$ cat src/rtl/config_pkg.sv
// Shared configuration constants and types for the oscillator pipeline.
package CONFIG;

  localparam int LONG_PERCENT_WIDTH = 8;

  typedef logic [LONG_PERCENT_WIDTH-1:0] long_percent_t;

endpackage : CONFIG

$ cat src/rtl/oscillator_pkg.sv
// Oscillator types: quarter-wave lookup state and the quadrant decode helper.
package OSCILLATOR;

  typedef enum logic {
    FRONT = 1'b0,
    BACK  = 1'b1
  } oscillator_state_t;

  // Encoding matches the top two accumulator bits: bit 1 is the sign, bit 0 the half.
  typedef enum logic [1:0] {
    Q_FRONT_POS = 2'd0,
    Q_BACK_POS  = 2'd1,
    Q_FRONT_NEG = 2'd2,
    Q_BACK_NEG  = 2'd3
  } quadrant_t;

  function automatic oscillator_state_t quadrant_to_state(input quadrant_t q);
    return (q == Q_BACK_POS || q == Q_BACK_NEG) ? BACK : FRONT;
  endfunction

endpackage : OSCILLATOR

$ cat src/rtl/sine_phase_driver.sv
// Phase accumulator driving the quarter-wave sine lookup, with quadrant/sign decode
// and a one-cycle delayed sign aligned with the lookup's registered output.
module sine_phase_driver
  import CONFIG::*;
  import OSCILLATOR::*;
#(
  parameter  int FRAC_WIDTH = 8,
  localparam int ACC_WIDTH  = LONG_PERCENT_WIDTH + 2 + FRAC_WIDTH
) (
  input  logic                 clock,
  input  logic                 reset_l,
  input  logic                 tick,
  input  logic [ACC_WIDTH-1:0] step,
  input  logic                 step_load,
  input  logic                 retrigger,
  output oscillator_state_t    state,
  output long_percent_t        phase,
  output logic                 negate,
  output logic                 negate_aligned,
  output logic                 wrap
);

  logic [ACC_WIDTH-1:0] acc_reg;
  logic [ACC_WIDTH-1:0] step_reg;
  logic [ACC_WIDTH:0]   sum;
  quadrant_t            quadrant;

  // One extra bit on the adder so the carry-out becomes the wrap pulse.
  assign sum = {1'b0, acc_reg} + {1'b0, step_reg};

  // Outputs decode straight from the register, so they change only at clock edges.
  assign quadrant = quadrant_t'(acc_reg[ACC_WIDTH-1 -: 2]);
  assign phase    = acc_reg[ACC_WIDTH-3 -: LONG_PERCENT_WIDTH];
  assign state    = quadrant_to_state(quadrant);
  assign negate   = (quadrant == Q_FRONT_NEG) || (quadrant == Q_BACK_NEG);

  always_ff @(posedge clock or negedge reset_l) begin
    if (!reset_l) begin
      acc_reg        <= '0;
      step_reg       <= '0;
      negate_aligned <= 1'b0;
      wrap           <= 1'b0;
    end else begin
      if (retrigger) begin
        acc_reg <= '0;
        wrap    <= 1'b0;
      end else if (tick) begin
        acc_reg <= sum[ACC_WIDTH-1:0];
        wrap    <= sum[ACC_WIDTH];
      end else begin
        wrap    <= 1'b0;
      end
      // A load colliding with a tick lands after the add, which used the old step.
      if (step_load) begin
        step_reg <= step;
      end
      negate_aligned <= negate;
    end
  end

endmodule : sine_phase_driver

$ cat config.mk
export PLATFORM = asap7
export DESIGN_NAME = sine_phase_driver
export DESIGN_NICKNAME = d
export VERILOG_FILES = /design/src/rtl/config_pkg.sv /design/src/rtl/oscillator_pkg.sv /design/src/rtl/sine_phase_driver.sv
export SDC_FILE = /design/constraint.sdc
export NUM_CORES = 1
export LEC_CHECK = 0
export BUFFER_PORTS_ARGS = -buffer_cell BUFx2_ASAP7_75t_R
export CAP_MARGIN = 20
export CORE_ASPECT_RATIO = 0.9
export CORE_MARGIN = 1.5
export CORE_UTILIZATION = 60
export CORNER = WC
export DETAILED_ROUTE_END_ITERATION = 8
export PLACE_DENSITY_LB_ADDON = 0.3
export REMOVE_ABC_BUFFERS = 1
export SYNTH_ARGS = -nofsm -noshare
export SYNTH_HDL_FRONTEND = slang
export SYNTH_SLANG_ARGS = --single-unit
$ cat constraint.sdc
# times in ps, capacitances in fF
create_clock -name clock -period 635 [get_ports clock]
set_clock_uncertainty 15 [all_clocks]
set_input_delay 63.5 -clock clock [delete_from_list [all_inputs] [get_ports clock]]
set_output_delay 63.5 -clock clock [all_outputs]
set_load 0.5 [all_outputs]
$ cat asap7_excerpts/config.mk
# Excerpt of asap7/config.mk
# The design's config.mk overrides what is set with ?=.
export DONT_USE_CELLS          = *x1p*_ASAP7* *xp*_ASAP7*
export DONT_USE_CELLS          += SDF* ICG*
export IO_PLACER_H             ?= M4
export IO_PLACER_V             ?= M5
export PLACE_DENSITY ?= 0.60
export MIN_ROUTING_LAYER       ?= M2
export MIN_CLK_ROUTING_LAYER   ?= M4
export MAX_ROUTING_LAYER       ?= M7
$ cat asap7_excerpts/tech.lef
# Excerpt of asap7/lef/asap7_tech_1x_201209.lef
LAYER M1
  TYPE ROUTING ;
  DIRECTION VERTICAL ;
  PITCH 0.036 ;
  WIDTH 0.018 ;
END M1
LAYER M2
  TYPE ROUTING ;
  DIRECTION HORIZONTAL ;
  WIDTH 0.018 ;
  PITCH 0.045 0.036 ;
END M2
LAYER M3
  TYPE ROUTING ;
  DIRECTION VERTICAL ;
  PITCH 0.036 ;
  WIDTH 0.018 ;
END M3
LAYER M4
  TYPE ROUTING ;
  DIRECTION HORIZONTAL ;
  PITCH 0.048 ;
  WIDTH 0.024 ;
END M4
LAYER M5
  TYPE ROUTING ;
  DIRECTION VERTICAL ;
  PITCH 0.048 ;
  WIDTH 0.024 ;
END M5
LAYER M6
  TYPE ROUTING ;
  DIRECTION HORIZONTAL ;
  PITCH 0.064 ;
  WIDTH 0.032 ;
END M6
LAYER M7
  TYPE ROUTING ;
  DIRECTION VERTICAL ;
  PITCH 0.064 ;
  WIDTH 0.032 ;
  TYPE ROUTING ;
  DIRECTION VERTICAL ;
END M7
# Excerpt of asap7/lef/asap7sc7p5t_28_R_1x_220121a.lef
SITE asap7sc7p5t
  CLASS CORE ;
  SIZE 0.054 BY 0.270 ;
END asap7sc7p5t
$ cat asap7_excerpts/setRC.tcl
# Excerpt of asap7/setRC.tcl
# Resistance in kohm and capacitance in fF, per um of wire. Final timing uses extracted values instead.
set_layer_rc -layer M2 -resistance 4.62311E-02 -capacitance 1.84542E-01
set_layer_rc -layer M3 -resistance 3.63251E-02 -capacitance 1.53955E-01
set_layer_rc -layer M4 -resistance 2.03083E-02 -capacitance 1.89434E-01
set_layer_rc -layer M5 -resistance 1.93005E-02 -capacitance 1.71593E-01
set_layer_rc -layer M6 -resistance 1.18619E-02 -capacitance 1.76146E-01
set_layer_rc -layer M7 -resistance 1.25311E-02 -capacitance 1.47030E-01
set_wire_rc -signal -resistance 3.23151E-02 -capacitance 1.73323E-01
set_wire_rc -clock -resistance 5.13971E-02 -capacitance 1.44549E-01
$ cat asap7_excerpts/cells.lib
/* Excerpt of the cell library that the flow read, with its values unchanged. It holds, for a
   selection of cell families, the type with the most total area after synthesis of the first run.
   Some cells of the worst setup path after layout of the first run are included. Some of that
   path's arcs have their delay table, with only the index points near the path's slews and loads.
   Where several tables fit an arc's edges, the slowest sets its delay; tables that set no delay on
   this path are left out. Units and nominal conditions, the same in each file, are given once.
   Everything else is left out. */
/* asap7/lib/NLDM/asap7sc7p5t_AO_RVT_SS_nldm_211120.lib.gz */
library (asap7sc7p5t_AO_RVT_SS_nldm_211120) {
  delay_model : table_lookup;
  capacitive_load_unit (1,ff);
  leakage_power_unit : "1pW";
  time_unit : "1ps";
  voltage_unit : "1V";
  nom_temperature : 100;
  nom_voltage : 0.63;
  operating_conditions (PVT_0P63V_100C) {
    process : 1;
    temperature : 100;
    voltage : 0.63;
  }
  lu_table_template (delay_template_7x7_x1) {
    variable_1 : input_net_transition;
    variable_2 : total_output_net_capacitance;
  }
  cell (AO21x1_ASAP7_75t_R) {
    area : 0.08748;
    leakage_power () {
      value : 1595.57;
    }
    pin (Y) {
      direction : output;
      function : "(A1 * A2) + (B)";
    }
    pin (A1) {
      direction : input;
      capacitance : 0.514506;
    }
    pin (A2) {
      direction : input;
      capacitance : 0.528252;
    }
    pin (B) {
      direction : input;
      capacitance : 0.529141;
    }
  }
  cell (AO221x1_ASAP7_75t_R) {
    area : 0.1458;
    pin (Y) {
      direction : output;
      function : "(A1 * A2) + (B1 * B2) + (C)";
      timing () {
        related_pin : "B1";
        timing_sense : positive_unate;
        timing_type : combinational;
        when : "(A1 * !A2 * B2 * !C)";
        cell_fall (delay_template_7x7_x1) {
          index_1 ("20, 40, 80");
          index_2 ("0.72, 1.44, 2.88");
          values ( \
            "44.7449, 50.2475, 59.2692", \
            "50.1474, 55.6475, 64.7587", \
            "59.4056, 65.0639, 74.3334" \
          );
        }
      }
    }
    pin (A1) {
      direction : input;
      capacitance : 0.437155;
    }
    pin (A2) {
      direction : input;
      capacitance : 0.404668;
    }
    pin (B1) {
      direction : input;
      capacitance : 0.483656;
    }
    pin (B2) {
      direction : input;
      capacitance : 0.451061;
    }
    pin (C) {
      direction : input;
      capacitance : 0.447895;
    }
  }
}
/* asap7/lib/NLDM/asap7sc7p5t_INVBUF_RVT_SS_nldm_220122.lib.gz */
library (asap7sc7p5t_INVBUF_RVT_SS_nldm_211120) {
  lu_table_template (delay_template_7x7_x1) {
    variable_1 : input_net_transition;
    variable_2 : total_output_net_capacitance;
  }
  cell (INVx1_ASAP7_75t_R) {
    area : 0.04374;
    pin (Y) {
      direction : output;
      function : "!A";
      timing () {
        related_pin : "A";
        timing_sense : negative_unate;
        timing_type : combinational;
        cell_fall (delay_template_7x7_x1) {
          index_1 ("40, 80, 160, 320");
          index_2 ("0.72, 1.44");
          values ( \
            "17.9629, 23.5335", \
            "24.2246, 32.2549", \
            "32.7812, 43.8698", \
            "43.8774, 59.4999" \
          );
        }
      }
    }
    pin (A) {
      direction : input;
      capacitance : 0.578766;
    }
  }
}
/* asap7/lib/NLDM/asap7sc7p5t_OA_RVT_SS_nldm_211120.lib.gz */
library (asap7sc7p5t_OA_RVT_SS_nldm_211120) {
  lu_table_template (delay_template_7x7_x1) {
    variable_1 : input_net_transition;
    variable_2 : total_output_net_capacitance;
  }
  cell (OAI21x1_ASAP7_75t_R) {
    area : 0.11664;
    pin (Y) {
      direction : output;
      function : "(!A1 * !A2) + (!B)";
      timing () {
        related_pin : "B";
        timing_sense : negative_unate;
        timing_type : combinational;
        when : "(!A1 * A2)";
        cell_rise (delay_template_7x7_x1) {
          index_1 ("20, 40, 80");
          index_2 ("0.72, 1.44, 2.88");
          values ( \
            "13.127, 16.0985, 20.9088", \
            "17.3281, 21.4782, 27.9025", \
            "22.5273, 28.4069, 37.5461" \
          );
        }
      }
    }
    pin (A1) {
      direction : input;
      capacitance : 1.02824;
    }
    pin (A2) {
      direction : input;
      capacitance : 0.874367;
    }
    pin (B) {
      direction : input;
      capacitance : 1.16756;
    }
  }
}
/* asap7/lib/NLDM/asap7sc7p5t_SEQ_RVT_SS_nldm_220123.lib */
library (asap7sc7p5t_SEQ_RVT_SS_nldm_220123) {
  lu_table_template (delay_template_7x7) {
    variable_1 : input_net_transition;
    variable_2 : total_output_net_capacitance;
  }
  cell (DFFASRHQNx1_ASAP7_75t_R) {
    area : 0.37908;
    leakage_power () {
      value : 4004.39;
    }
    pin (QN) {
      direction : output;
      function : "IQN";
      timing () {
        related_pin : "CLK";
        timing_sense : non_unate;
        timing_type : rising_edge;
        cell_fall (delay_template_7x7) {
          index_1 ("40, 80, 160");
          index_2 ("2.88, 5.76");
          values ( \
            "116.347, 136.878", \
            "127.4, 147.952", \
            "143.06, 163.615" \
          );
        }
      }
    }
    pin (CLK) {
      direction : input;
      capacitance : 0.433982;
    }
    pin (D) {
      direction : input;
      capacitance : 0.527811;
    }
    pin (RESETN) {
      direction : input;
      capacitance : 0.704025;
    }
    pin (SETN) {
      direction : input;
      capacitance : 1.02641;
    }
    ff (IQN,IQNN) {
      clear : "!SETN";
      clocked_on : "CLK";
      next_state : "!D";
      preset : "!RESETN";
    }
  }
}
/* asap7/lib/NLDM/asap7sc7p5t_SIMPLE_RVT_SS_nldm_211120.lib.gz */
library (asap7sc7p5t_SIMPLE_RVT_SS_nldm_211120) {
  lu_table_template (delay_template_7x7_x1) {
    variable_1 : input_net_transition;
    variable_2 : total_output_net_capacitance;
  }
  cell (AND2x2_ASAP7_75t_R) {
    area : 0.08748;
    pin (Y) {
      direction : output;
      function : "(A * B)";
      timing () {
        related_pin : "A";
        timing_sense : positive_unate;
        timing_type : combinational;
        cell_fall (delay_template_7x7_x1) {
          index_1 ("5, 10, 20");
          index_2 ("1.44, 2.88, 5.76");
          values ( \
            "29.7527, 34.4868, 42.5076", \
            "31.3607, 36.1011, 44.1189", \
            "34.9035, 39.6551, 47.6741" \
          );
        }
      }
    }
    pin (A) {
      direction : input;
      capacitance : 0.447496;
    }
    pin (B) {
      direction : input;
      capacitance : 0.490388;
    }
  }
  cell (FAx1_ASAP7_75t_R) {
    area : 0.20412;
    pin (CON) {
      direction : output;
      function : "(!A * !B) + (!A * !CI) + (!B * !CI)";
      timing () {
        related_pin : "CI";
        timing_sense : negative_unate;
        timing_type : combinational;
        when : "(!A * B)";
        cell_rise (delay_template_7x7_x1) {
          index_1 ("10, 20, 40");
          index_2 ("1.44, 2.88, 5.76");
          values ( \
            "38.8267, 57.3897, 94.336", \
            "41.5366, 60.1928, 97.097", \
            "47.5405, 66.3862, 103.154" \
          );
        }
      }
    }
    pin (SN) {
      direction : output;
      function : "(A * B * !CI) + (A * !B * CI) + (!A * B * CI) + (!A * !B * !CI)";
    }
    pin (A) {
      direction : input;
      capacitance : 1.68142;
    }
    pin (B) {
      direction : input;
      capacitance : 1.83977;
    }
    pin (CI) {
      direction : input;
      capacitance : 1.3961;
    }
  }
  cell (NOR2x1_ASAP7_75t_R) {
    area : 0.08748;
    leakage_power () {
      value : 1352.53;
    }
    pin (Y) {
      direction : output;
      function : "(!A * !B)";
    }
    pin (A) {
      direction : input;
      capacitance : 0.940205;
    }
    pin (B) {
      direction : input;
      capacitance : 0.955654;
    }
  }
  cell (OR3x1_ASAP7_75t_R) {
    area : 0.08748;
    pin (Y) {
      direction : output;
      function : "(A) + (B) + (C)";
      timing () {
        related_pin : "C";
        timing_sense : positive_unate;
        timing_type : combinational;
        cell_fall (delay_template_7x7_x1) {
          index_1 ("20, 40");
          index_2 ("0.72, 1.44");
          values ( \
            "46.2898, 51.8108", \
            "49.9615, 55.4759" \
          );
        }
      }
    }
    pin (A) {
      direction : input;
      capacitance : 0.549179;
    }
    pin (B) {
      direction : input;
      capacitance : 0.510903;
    }
    pin (C) {
      direction : input;
      capacitance : 0.511424;
    }
  }
  cell (XOR2x2_ASAP7_75t_R) {
    area : 0.16038;
    leakage_power () {
      value : 3291.53;
    }
    pin (Y) {
      direction : output;
      function : "(A * !B) + (!A * B)";
    }
    pin (A) {
      direction : input;
      capacitance : 0.847255;
    }
    pin (B) {
      direction : input;
      capacitance : 0.901156;
    }
  }
}
* Yosys cells after proc, flatten, opt, wreduce, memory -nomap -nowiden
Cells that the tools add are included.
Cells by class: multiplexer cells 5, $add $sub $neg 1, reduce and logical (&&, ||, !) cells 3, equality and inequality tests 3
Operators by type and width (number):
- two-way mux 18 bit | 2
- adder 18 x 18 -> 19 bit | 1
- == test 2 bit (second input constant) | 2
- two-way mux 1 bit | 3
- == test 2 x 1 -> 1 bit (second input constant) | 1
- logical OR 1 bit | 2
- nonzero test 2 bit | 1
Word-level totals: flip-flop bits (word level) 38, input port bits 23, word-level logic and storage cells 16, output and inout port bits 12

* Depth between registers and ports, before layout
Gate-level depths: netlist of the first run.
depth in word-level cells 3, gate-level depth with buffers 10, mapped depth without buffers 9

* Worst setup path before layout of the first run
Ideal clock, no wire load.
kind flip-flop to flip-flop, start reg step_reg[0], end reg acc_reg[6], period minus slack after synthesis 545.2 ps, library setup time 34.1 ps, data required time 585.9 ps, data arrival time 496.1 ps, setup slack 89.8 ps, cell stages (with the launch flop) 11, cell sequence DFFASRHQNx1 > OR2x2 > BUFx3 > FAx1 > INVx1 > AO221x1 > AND2x2 > OA21x2 > XOR2x2 > AND3x1 > OA21x2
Between the ends: word-level cells in the longest chain between the ends 3
Ends and longest elaborated chain:
- from (decl) | line sine_phase_driver.sv:24 | logic [ACC_WIDTH-1:0] step_reg;
- from (signal assigned) | line sine_phase_driver.sv:55 | step_reg <= step;
- adder 18 x 18 -> 19 bit | line sine_phase_driver.sv:29 | assign sum = {1'b0, acc_reg} + {1'b0, step_reg};
- two-way mux 18 bit | line sine_phase_driver.sv:47 | end else if (tick) begin
- two-way mux 18 bit | line sine_phase_driver.sv:44 | if (retrigger) begin
- to (signal assigned) | line sine_phase_driver.sv:48 | acc_reg <= sum[ACC_WIDTH-1:0];
- to (decl) | line sine_phase_driver.sv:23 | logic [ACC_WIDTH-1:0] acc_reg;
No other way between the ends. The select of a mux whose other input is x is not followed. A chain may end at the register's enable or synchronous reset.

* Worst setup path in the final report of the first run
start reg step_reg[0], end reg wrap
Between the ends: word-level cells in the longest chain between the ends 3
Ends and longest elaborated chain:
- adder 18 x 18 -> 19 bit | line sine_phase_driver.sv:29
- two-way mux 1 bit | line sine_phase_driver.sv:47
- two-way mux 1 bit | line sine_phase_driver.sv:44
- to (signal assigned) | line sine_phase_driver.sv:49 | wrap <= sum[ACC_WIDTH];
- to (decl) | line sine_phase_driver.sv:20 | output logic wrap
No other way between the ends.

* Cells and area after synthesis of the first run, for the excerpt's cell types
Instances and area:
- DFFASRHQNx1 | number 38, area of all instances 14.405 um^2
- XOR2x2 | number 17, area of all instances 2.726 um^2
- NOR2x1 | number 31, area of all instances 2.712 um^2
- AO21x1 | number 24, area of all instances 2.100 um^2
- OR3x1 | number 15, area of all instances 1.312 um^2
- OAI21x1 | number 10, area of all instances 1.166 um^2
- INVx1 | number 23, area of all instances 1.006 um^2
- AND2x2 | number 10, area of all instances 0.875 um^2
- AO221x1 | number 3, area of all instances 0.437 um^2
- FAx1 | number 1, area of all instances 0.204 um^2
- other types (33) | number 181, area of all instances 19.362 um^2
- all cells | number 353, area of all instances 46.306 um^2

* Worst setup path after layout of the first run, arc by arc
Loads are pin plus wire capacitance. Wire resistance can move a delay away from a plain table lookup.
Launch: kind flip-flop to flip-flop, clock arrival at the launching flip-flop 81.3 ps
Arcs:
- DFFASRHQNx1 | timing arc CLK->QN, transitions rise->fall, wire delay to the input 0.0 ps, input slew 57.3 ps, fanout 4, load 3.19 fF, arc delay 123.3 ps, arrival at the output 204.6 ps
- OR2x2 | timing arc A->Y, transitions fall->fall, wire delay to the input 0.2 ps, input slew 63.7 ps, fanout 3, load 3.16 fF, arc delay 55.0 ps, arrival at the output 259.8 ps
- FAx1 | timing arc CI->CON, transitions fall->rise, wire delay to the input 0.3 ps, input slew 27.5 ps, fanout 2, load 1.77 fF, arc delay 48.0 ps, arrival at the output 308.1 ps
- INVx1 | timing arc A->Y, transitions rise->fall, wire delay to the input 0.1 ps, input slew 92.6 ps, fanout 2, load 1.40 fF, arc delay 33.6 ps, arrival at the output 341.8 ps
- AO221x1 | timing arc B1->Y, transitions fall->fall, wire delay to the input 0.0 ps, input slew 35.8 ps, fanout 2, load 1.42 fF, arc delay 54.3 ps, arrival at the output 396.1 ps
- AO211x2 | timing arc A1->Y, transitions fall->fall, wire delay to the input 0.1 ps, input slew 28.2 ps, fanout 2, load 1.08 fF, arc delay 39.5 ps, arrival at the output 435.7 ps
- AND2x2 | timing arc A->Y, transitions fall->fall, wire delay to the input 0.1 ps, input slew 14.6 ps, fanout 3, load 2.89 fF, arc delay 37.7 ps, arrival at the output 473.5 ps
- OA21x2 | timing arc A1->Y, transitions fall->fall, wire delay to the input 0.2 ps, input slew 22.7 ps, fanout 4, load 3.38 fF, arc delay 47.1 ps, arrival at the output 520.8 ps
- OR3x1 | timing arc C->Y, transitions fall->fall, wire delay to the input 0.6 ps, input slew 28.1 ps, fanout 1, load 1.26 fF, arc delay 51.9 ps, arrival at the output 573.3 ps
- OAI21x1 | timing arc B->Y, transitions fall->rise, wire delay to the input 0.1 ps, input slew 27.2 ps, fanout 1, load 0.67 fF, arc delay 14.4 ps, arrival at the output 587.8 ps
End of the path: data arrival time 587.9 ps, data required time 667.2 ps, setup slack 79.3 ps

==> results of run 1 <==
==> worst max-delay path: stages, from the launching register on <==
cell         delay, ps
DFFASRHQNx1        123
OR2x2               55
FAx1                48
INVx1               34
AO221x1             54
AO211x2             40
AND2x2              38
OA21x2              47
OR3x1               52
OAI21x1             14
==> layout make-up <==
cell class	instances	share of cell area (%)
clock buffers	6	1.05
clock inverters	1	0.142
inverters	24	2.08
multi-input cells	255	54.3
flip-flops and latches	38	28.1
well taps	60	3.41
tie cells	38	3.24
repair buffers	54	7.68
==> where the power goes <==
part	switching [mW]	internal, mW	total (mW)	leakage (nW)
logic	0.0316	0.0352	0.0672	422
registers	0.0125	0.0479	0.0605	82.8
clock network	0.0187	0.0110	0.0297	9.08
==> kinds of logic after synthesis <==
| logic type | Yosys count | synth area share (%) |
|---|---|---|
| AND/OR/NAND/NOR | 129 | 25.8 |
| AO/OA/AOI/OAI | 88 | 21.8 |
| buffers and inverters | 59 | 8.72 |
| flip-flops | 38 | 31.1 |
| XOR/XNOR | 25 | 8.72 |
| adder cells (fa/ha/maj) | 13 | 3.84 |
| other | 1 | 0.0945 |
==> what timing repair did <==
item / in CTS / in global routing
endpoints found under the hold margin: 19 / 0
hold buffers: 19 / 0
resized for setup: 0 / 0
==> layer usage <==
layer	up-vias	track usage (%)	wire length [um]
M1	1279	-	-
M2	1878	17.5	328
M3	178	15.3	408
M4	29	2.18	87
M5	0	1.83	23
M6	0	0	0
M7	-	0	0
==> worst paths after layout <==
| check | cells after the start | slack, ps | start | end |
|---|---|---|---|---|
| max | 9 | 79 | step_reg[0]$_DFFE_PN0P_ | wrap$_DFF_PN0_ |
| min | 1 | 5 | reset_l | step_reg[13]$_DFFE_PN0P_ |
| max reg2reg | 9 | 79 | step_reg[0]$_DFFE_PN0P_ | wrap$_DFF_PN0_ |
| min reg2reg | 2 | 95 | acc_reg[0]$_DFFE_PN0P_ | acc_reg[0]$_DFFE_PN0P_ |
| max in group asynchronous | 1 | 528 | reset_l | acc_reg[16]$_DFFE_PN0P_ |
| min in group clock | 3 | 11 | step[6] | step_reg[6]$_DFFE_PN0P_ |
==> through the flow <==
| step | worst slack, ps | instances | utilization [%] |
|---|---|---|---|
| floorplan | 109 | 355 | - |
| global placement | 97.2 | 450 | 65.8 |
| detailed placement | 89.7 | 450 | 65.8 |
| CTS | 80.1 | 476 | 68.5 |
| global route | 64.0 | 476 | 68.5 |
| finish | 79.3 | 476 | 68.5 |
==> layout by cell type (no fill, tap or decap), drive strengths merged, types with 4 or more instances in the layout <==
cell / n
AND2: 11
AND3: 14
AND4: 9
AO21: 26
AOI21: 9
AOI211: 4
BUF: 60
DFFASRHQN: 38
INV: 25
MAJ: 12
NAND2: 24
NOR2: 31
OA21: 16
OA211: 9
OAI21: 10
OAI22: 5
OR2: 16
OR3: 15
TIEHI: 38
XNOR2: 8
XOR2: 17
==> impl_metrics.json, run 1 <==
{
  "status": "completed",
  "async_flop_share_pct": 100,
  "leakage_nw": 514,
  "htree_levels": 2,
  "path_max_fanout": 4,
  "synth_top_area_cell": "DFFASRHQNx1",
  "num_vias": 3364,
  "hold_viol": 0,
  "dr.pass1.iters": 3,
  "syn-cell-area_um2": 46.3,
  "cts-root-buf": "BUFx2",
  "hold_slack_ps": 4.58,
  "grt_start_max_net_pins": 39,
  "yosys-top-cells-count": "DFFASRHQNx1, NOR2x1, AO21x1, BUFx2, NAND2x1",
  "syn_inst": 353,
  "die_y_um": 11.3,
  "clkLatencyLatePin_ps": 81,
  "fp-row-count": 30,
  "yosys-top-cells-area": "DFFASRHQNx1, XOR2x2, NOR2x1, AO21x1, NAND2x1",
  "routed_wirelength_um": 848,
  "dp_hpwl_um": 632,
  "grt_pass1_vias": 3030,
  "ir_drop_mv": 1.01,
  "drc_errors": 0,
  "drt_iter0_markers": 123,
  "path_clk_slew_ps": 57,
  "drv_slew": 0,
  "area_growth_pct": 10.7,
  "clk_path_buf_depth": 2,
  "min_period_ps": 556,
  "coreArea_um2": 74.8,
  "synth_top_area_share_pct": 31.1,
  "tightest_slew_ps": 266,
  "die_area_um2": 139,
  "rsz0062_at_grt": "false",
  "route.antenna.remaining_nets": 0,
  "final_nets": 440,
  "cts_sinks": 38,
  "crit_path_end_kind": "register",
  "fmax_ghz": 1.80,
  "grt_usage_pct": 7.60,
  "arrival_ps": 588,
  "synthFlopType": "DFFASRHQNx1",
  "cts_setup_buffers": 0,
  "place.gp.congestion": 0.571,
  "cts_tree": "done",
  "setup_viol": 0,
  "overflow": 0,
  "multi_input_area_um2": 27.8,
  "ys_ff_latch": 38,
  "cp-start-kind": "register",
  "synth_area_per_cell_um2": 0.131,
  "avgRoutedWirePerCell_um": 1.78,
  "placed_area_um2": 49.3,
  "ys_seq_area_share_pct": 31.1,
  "timing_worst_setup_path_type": "reg -> reg",
  "insertedDiodeCount": 0,
  "p_per_area_nw_per_um2": 3070,
  "layout_worst_path_cycle_share_pct": 87.5,
  "grt_pass1_wl_um": 1380,
  "final_area_um2": 51.2,
  "ff_latch_area_um2": 14.4,
  "yosysMostFrequentCell": "DFFASRHQNx1",
  "cp.required_ps": 667,
  "finalPower_mw": 0.157,
  "io_buffer_count": 34,
  "io_pins": 35,
  "synth_warnings": 1,
  "die_w_um": 12.3,
  "fillerInstances": 423,
  "drive_above_1_share_pct": 37.5,
  "hp-class": "in -> async",
  "start_util_pct": 61.9,
  "fin_tns_setup_ps": 0,
  "slew_headroom_pct": 17.0,
  "cts_buffers": 5,
  "vias_per_cell": 7.07,
  "ys_types": 43,
  "cap_violations": 0
}
No activity file was read; power rests on OpenSTA's default activity.
==> run 2, diff against run 1 <==
CORE_ASPECT_RATIO = 1.75   (was 0.9)
SETUP_SLACK_MARGIN = 2.0   (was default)
clock period = 598 ps   (was 635 ps; I/O delays follow)
==> impl_metrics.json, run 2 (synthesis gave the netlist of run 1 again) <==
{
  "coreArea_um2": 74.7,
  "path_max_fanout": 4,
  "final_common_cell": "BUFx2",
  "p_seq_share_pct": 37.7,
  "cts-root-buf": "BUFx4",
  "io_pins": 35,
  "drc_errors": 0,
  "fin_tns_setup_ps": 0,
  "clkLatencyLatePin_ps": 80,
  "die_w_um": 9.64,
  "fin_ws_ps": 51.0,
  "crit_family": "simple AND/OR/NAND/NOR gates",
  "insertedDiodeCount": 0,
  "dp_hpwl_um": 678,
  "fin_util_pct": 69.9,
  "min_from": "step[11]",
  "leakage_nw": 519,
  "hold_viol": 0,
  "grt_usage_pct": 7.89,
  "hold_depth": 3,
  "setup_viol": 0,
  "drive_above_1_share_pct": 37.8,
  "die_y_um": 14.6,
  "p_comb_share_pct": 42.2,
  "drv_slew": 0,
  "crit_buf_inv": 1,
  "critPathMaxStageDelay_ps": 116,
  "grt_pass1_wl_um": 1420,
  "status": "completed",
  "place.gp.congestion": 0.558,
  "routed_wirelength_um": 878,
  "grt_start_max_net_pins": 39,
  "cts_sinks": 38,
  "internal_power_mw": 0.105,
  "grt_pass1_vias": 3154,
  "p_sw_mw": 0.0651,
  "cts_tree": "done",
  "p_sw_share_pct": 38.2,
  "cp_cell_sequence": "OR2x2 -> FAx1 -> INVx1 -> AO221x1 -> AND2x2 -> OA21x2 -> XOR2x2 -> AND3x1 -> OA21x2",
  "arrival_ps": 585,
  "vias_per_cell": 6.55,
  "reg2reg_depth": 9,
  "timing_worst_setup_path_type": "reg -> reg",
  "r2r-end": "acc_reg[6]$_DFFE_PN0P_",
  "overflow": 0,
  "cp-start-kind": "register",
  "dr.pass1.iters": 4,
  "worst-r2r-setup-slack_ps": 51,
  "io_buffer_count": 34,
  "final_cell_mix": "BUFx2, DFFASRHQNx1, TIEHIx1",
  "slew_headroom_pct": 18.7,
  "start_util_pct": 62.0,
  "cts_buffers": 5,
  "cp.required_ps": 636,
  "tightest_slew_ps": 260,
  "p_clk_share_pct": 20.1,
  "preCtsSetupSlack_ps": 54.7,
  "path_clk_slew_ps": 34,
  "m4_length_um": 46,
  "layout_worst_path_cycle_share_pct": 91.5,
  "rr_startpoint": "step_reg[0]$_DFFE_PN0P_",
  "crit_slowest_cell": "DFFASRHQNx1",
  "whs_endpoint": "step_reg[11]$_DFFE_PN0P_",
  "clk_path_buf_depth": 2,
  "hp-class": "in -> reg",
  "avgRoutedWirePerCell_um": 1.75,
  "cts_setup_buffers": 0,
  "cts_resized": 0,
  "hold_slack_ps": 15.6,
  "fp-row-count": 42,
  "cap_violations": 0,
  "final_nets": 443,
  "p_per_area_nw_per_um2": 3260,
  "area_growth_pct": 12.8,
  "ir_drop_mv": 1.50,
  "rsz0062_at_grt": "false",
  "wl_m3_um": 543,
  "crit_path_end_kind": "register",
  "drt_iter0_markers": 54,
  "num_vias": 3286,
  "route.antenna.remaining_nets": 0,
  "critPathMostFrequentCell": "OA21x2",
  "min_period_ps": 547,
  "wl_m2_um": 253,
  "die_area_um2": 141,
  "htree_levels": 2,
  "fmax_ghz": 1.83
}
-- run 2: cell count changes in the layout (fill, tap and decap cells not counted), sizes merged --
cell / before / now
BUF: 60 / 63
INV: 25 / 24
-- run 2: per-layer routing --
layer / part of all wire [%] / track usage [%] / up-vias
M1: - / - / 1282
M2: 29 / 13.4 / 1822
M3: 62 / 19.7 / 150
M4: 5.2 / 1.63 / 32
M5: 4.0 / 2.67 / 0
M6: 0 / 0 / 0
M7: 0 / 0 / -
-- run 2: worst reg2reg max path, delay by kind of cell (launching register included) --
family	cells	stage delay, ps
buffers and inverters	1	34
and+or+nand+nor	3	132
xor gates and xnor gates	1	53
DFF	1	116
AOI/OAI and AO/OA	3	124
adders and majority gates	1	46
-- run 2: stage by stage --
stage | area (um2) | power [mW] | cells
detailed placement | 50.2 | 0.135 | 477
global placement | 50.2 | 0.134 | 477
CTS | 52.2 | 0.171 | 502
finish | 52.2 | 0.171 | 502
floorplan | 45.0 | 0.121 | 355
global route | 52.2 | 0.177 | 502
-- run 2: timing repair --
item,in CTS,in global routing
setup endpoints to repair,0,0
endpoints found under the hold margin,19,0
hold buffers,19,0
-- run 2: final cells by class --
cell class                      instances  area [um2]
Sequential cell                        38        14.4
Clock buffer                            6       0.685
Tie cell                               38        1.66
Timing Repair Buffer                   57        4.16
Multi-Input combinational cell        255        27.8
Tap cell                               84        2.45
Inverter                               24        1.06
Fill cell                             415        22.5
-- run 2: worst max-delay path by stage --
stage                     slack [ps]                      to               startpoint  cells after the start
after floorplan                   72  acc_reg[6]$_DFFE_PN0P_  step_reg[0]$_DFFE_PN0P_                      9
after global placement            64  acc_reg[6]$_DFFE_PN0P_  step_reg[0]$_DFFE_PN0P_                      9
after detailed placement          55  acc_reg[6]$_DFFE_PN0P_  step_reg[0]$_DFFE_PN0P_                      9
after CTS                         51  acc_reg[6]$_DFFE_PN0P_  step_reg[0]$_DFFE_PN0P_                      9
after global routing              35  acc_reg[6]$_DFFE_PN0P_  step_reg[0]$_DFFE_PN0P_                      9
final                             51  acc_reg[6]$_DFFE_PN0P_  step_reg[0]$_DFFE_PN0P_                      9
-- run 2: power by group through the flow --
| stage | logic (mW) | registers, mW | clock network [mW] |
|---|---|---|---|
| after floorplan | 0.0570 | 0.0638 | 0 |
| after global placement | 0.0694 | 0.0651 | 0 |
| after detailed placement | 0.0700 | 0.0653 | 0 |
| after CTS | 0.0719 | 0.0643 | 0.0349 |
| after global routing | 0.0755 | 0.0650 | 0.0366 |
| final | 0.0720 | 0.0643 | 0.0343 |
==> run 3, diff against run 2 <==
clock period = 600 ps   (was 598 ps; I/O delays follow)
==> impl_metrics.json, run 3 (synthesis gave the netlist of run 1 again) <==
{
  "clkLatencyLatePin_ps": 82,
  "num_vias": 3313,
  "dp_hpwl_um": 693,
  "fin_ws_ps": 59.3,
  "coreArea_um2": 74.7,
  "worst-r2r-setup-slack_ps": 59,
  "grtUsagem4_pct": 1.69,
  "m4_length_um": 53,
  "avgRoutedWirePerCell_um": 1.75,
  "die_area_um2": 141,
  "fp-row-count": 42,
  "p_per_area_nw_per_um2": 3250,
  "wl_m3_um": 548,
  "fillerInstances": 444,
  "critPathMaxStageDelay_ps": 110,
  "status": "completed",
  "drv_slew": 0,
  "fin_tns_setup_ps": 0,
  "grt.busiest_layer": "M3",
  "min_period_ps": 541,
  "reg2reg_depth": 9,
  "cts_buffers": 5,
  "path_max_fanout": 3,
  "overflow": 0,
  "io_buffer_count": 34,
  "drc_errors": 0,
  "instances_no_fill": 506,
  "cp.required_ps": 640,
  "timing_worst_setup_path_type": "reg -> reg",
  "hp-class": "in -> async",
  "ir_drop_mv": 1.45,
  "leakage_nw": 521,
  "path_clk_slew_ps": 34,
  "final_nets": 445,
  "m3_usage_pct": 20.4,
  "final_cell_mix": "BUFx2, DFFASRHQNx1, TIEHIx1",
  "routed_wirelength_um": 886,
  "cp-start-kind": "register",
  "dr.pass1.iters": 3,
  "cp_cell_sequence": "OR2x2 -> FAx1 -> INVx1 -> AO221x1 -> AND2x2 -> OA21x2 -> XOR2x2 -> AND3x1 -> OA21x2",
  "grt_start_max_net_pins": 37,
  "io_pins": 35,
  "grt_usage_pct": 7.98,
  "insertedDiodeCount": 0,
  "arrival_ps": 581,
  "cts_setup_buffers": 0,
  "grt_pass1_vias": 3240,
  "tightest_slew_ps": 241,
  "cts_sinks": 38,
  "crit_buf_inv": 1,
  "grt_pass1_wl_um": 1440,
  "vias_per_cell": 6.55,
  "clk_path_buf_depth": 2,
  "m2_usage_pct": 13.2,
  "wl_m2_um": 251,
  "slew_headroom_pct": 24.8,
  "dp.cells": 478,
  "area_growth_pct": 13.2,
  "hold_slack_ps": 4.79,
  "fmax_ghz": 1.85,
  "r2r-end": "acc_reg[6]$_DFFE_PN0P_",
  "place.gp.congestion": 0.548,
  "cap_violations": 0,
  "die_w_um": 9.64,
  "crit_slowest_cell": "DFFASRHQNx1",
  "die_y_um": 14.6,
  "final_common_cell": "BUFx2",
  "layout_worst_path_cycle_share_pct": 90.1,
  "crit_path_end_kind": "register",
  "route.antenna.remaining_nets": 0,
  "start_util_pct": 62.0,
  "critPathMostFrequentCell": "OA21x2",
  "htree_levels": 2,
  "drive_above_1_share_pct": 38.4,
  "rr_startpoint": "acc_reg[0]$_DFFE_PN0P_",
  "preCtsSetupSlack_ps": 63.8,
  "cts_tree": "done",
  "drt_iter0_markers": 54,
  "hold_viol": 0,
  "cts-root-buf": "BUFx4",
  "rsz0062_at_grt": "false",
  "crit_family": "simple AND/OR/NAND/NOR gates",
  "setup_viol": 0
}
run 3: cell count changes in the layout (fill, tap and decap cells not counted):
cell | before | now
BUFx8 | 1 | 0
BUFx2 | 57 | 61
INVx3 | 0 | 1
run 3: timing repair:
| item | in CTS | in global routing |
|---|---|---|
| endpoints found under the hold margin | 39 | 0 |
| gates resized for setup | 0 | 0 |
| hold buffers | 20 | 0 |
run 3: final cells by class:
cell class	count	area (um2)	share of cell area, %
inverters	24	1.06	2.03
well taps	84	2.45	4.67
flip-flops and latches	38	14.4	27.5
tie cells	38	1.66	3.17
clock buffers	7	0.656	1.25
repair buffers	59	4.30	8.20
clock inverters	1	0.0729	0.139
multi-input cells	255	27.8	53.1
run 3: worst max path at each step:
| stage | slack [ps] | from | to | cells past startpoint |
|---|---|---|---|---|
| after floorplan | 74 | step_reg[0]$_DFFE_PN0P_ | acc_reg[6]$_DFFE_PN0P_ | 9 |
| after global placement | 73 | acc_reg[0]$_DFFE_PN0P_ | acc_reg[6]$_DFFE_PN0P_ | 9 |
| after detailed placement | 64 | acc_reg[0]$_DFFE_PN0P_ | acc_reg[6]$_DFFE_PN0P_ | 9 |
| after CTS | 61 | acc_reg[0]$_DFFE_PN0P_ | acc_reg[6]$_DFFE_PN0P_ | 9 |
| after global routing | 48 | acc_reg[0]$_DFFE_PN0P_ | acc_reg[6]$_DFFE_PN0P_ | 9 |
| final | 59 | acc_reg[0]$_DFFE_PN0P_ | acc_reg[6]$_DFFE_PN0P_ | 9 |
run 3: report_power, final:
| part | internal (mW) | total (mW) | switching, mW |
|---|---|---|---|
| Sequential | 0.0509 | 0.0643 | 0.0134 |
| Clock | 0.0148 | 0.0341 | 0.0192 |
| Combinational | 0.0376 | 0.0718 | 0.0338 |
| Total | 0.103 | 0.170 | 0.0664 |
run 3: per-layer routing:
| layer | share of wire [%] | vias to the layer above |
|---|---|---|
| M3 | 62 | 164 |
| M1 | - | 1289 |
| M4 | 6.0 | 31 |
| M2 | 28 | 1829 |
| M6 | 0 | 0 |
| M7 | 0 | - |
| M5 | 3.7 | 0 |
run 3: metrics by stage:
| stage | cell area [um2] | utilization (%) | power (mW) |
|---|---|---|---|
| 5_1_grt | 52.4 | 70.2 | 0.177 |
| 3_3_place_gp | 50.2 | 67.3 | 0.134 |
| 3_5_place_dp | 50.2 | 67.3 | 0.135 |
| 6_report | 52.4 | 70.2 | 0.170 |
| 4_1_cts | 52.4 | 70.2 | 0.171 |
| 2_1_floorplan | 45.0 | - | 0.120 |
run 3: worst reg2reg max path, stage by stage, from the launching register on:
cell,delay [ps]
DFFASRHQNx1,110
OR2x2,56
FAx1,46
INVx1,35
AO221x1,55
AND2x2,39
OA21x2,38
XOR2x2,52
AND3x1,37
OA21x2,32
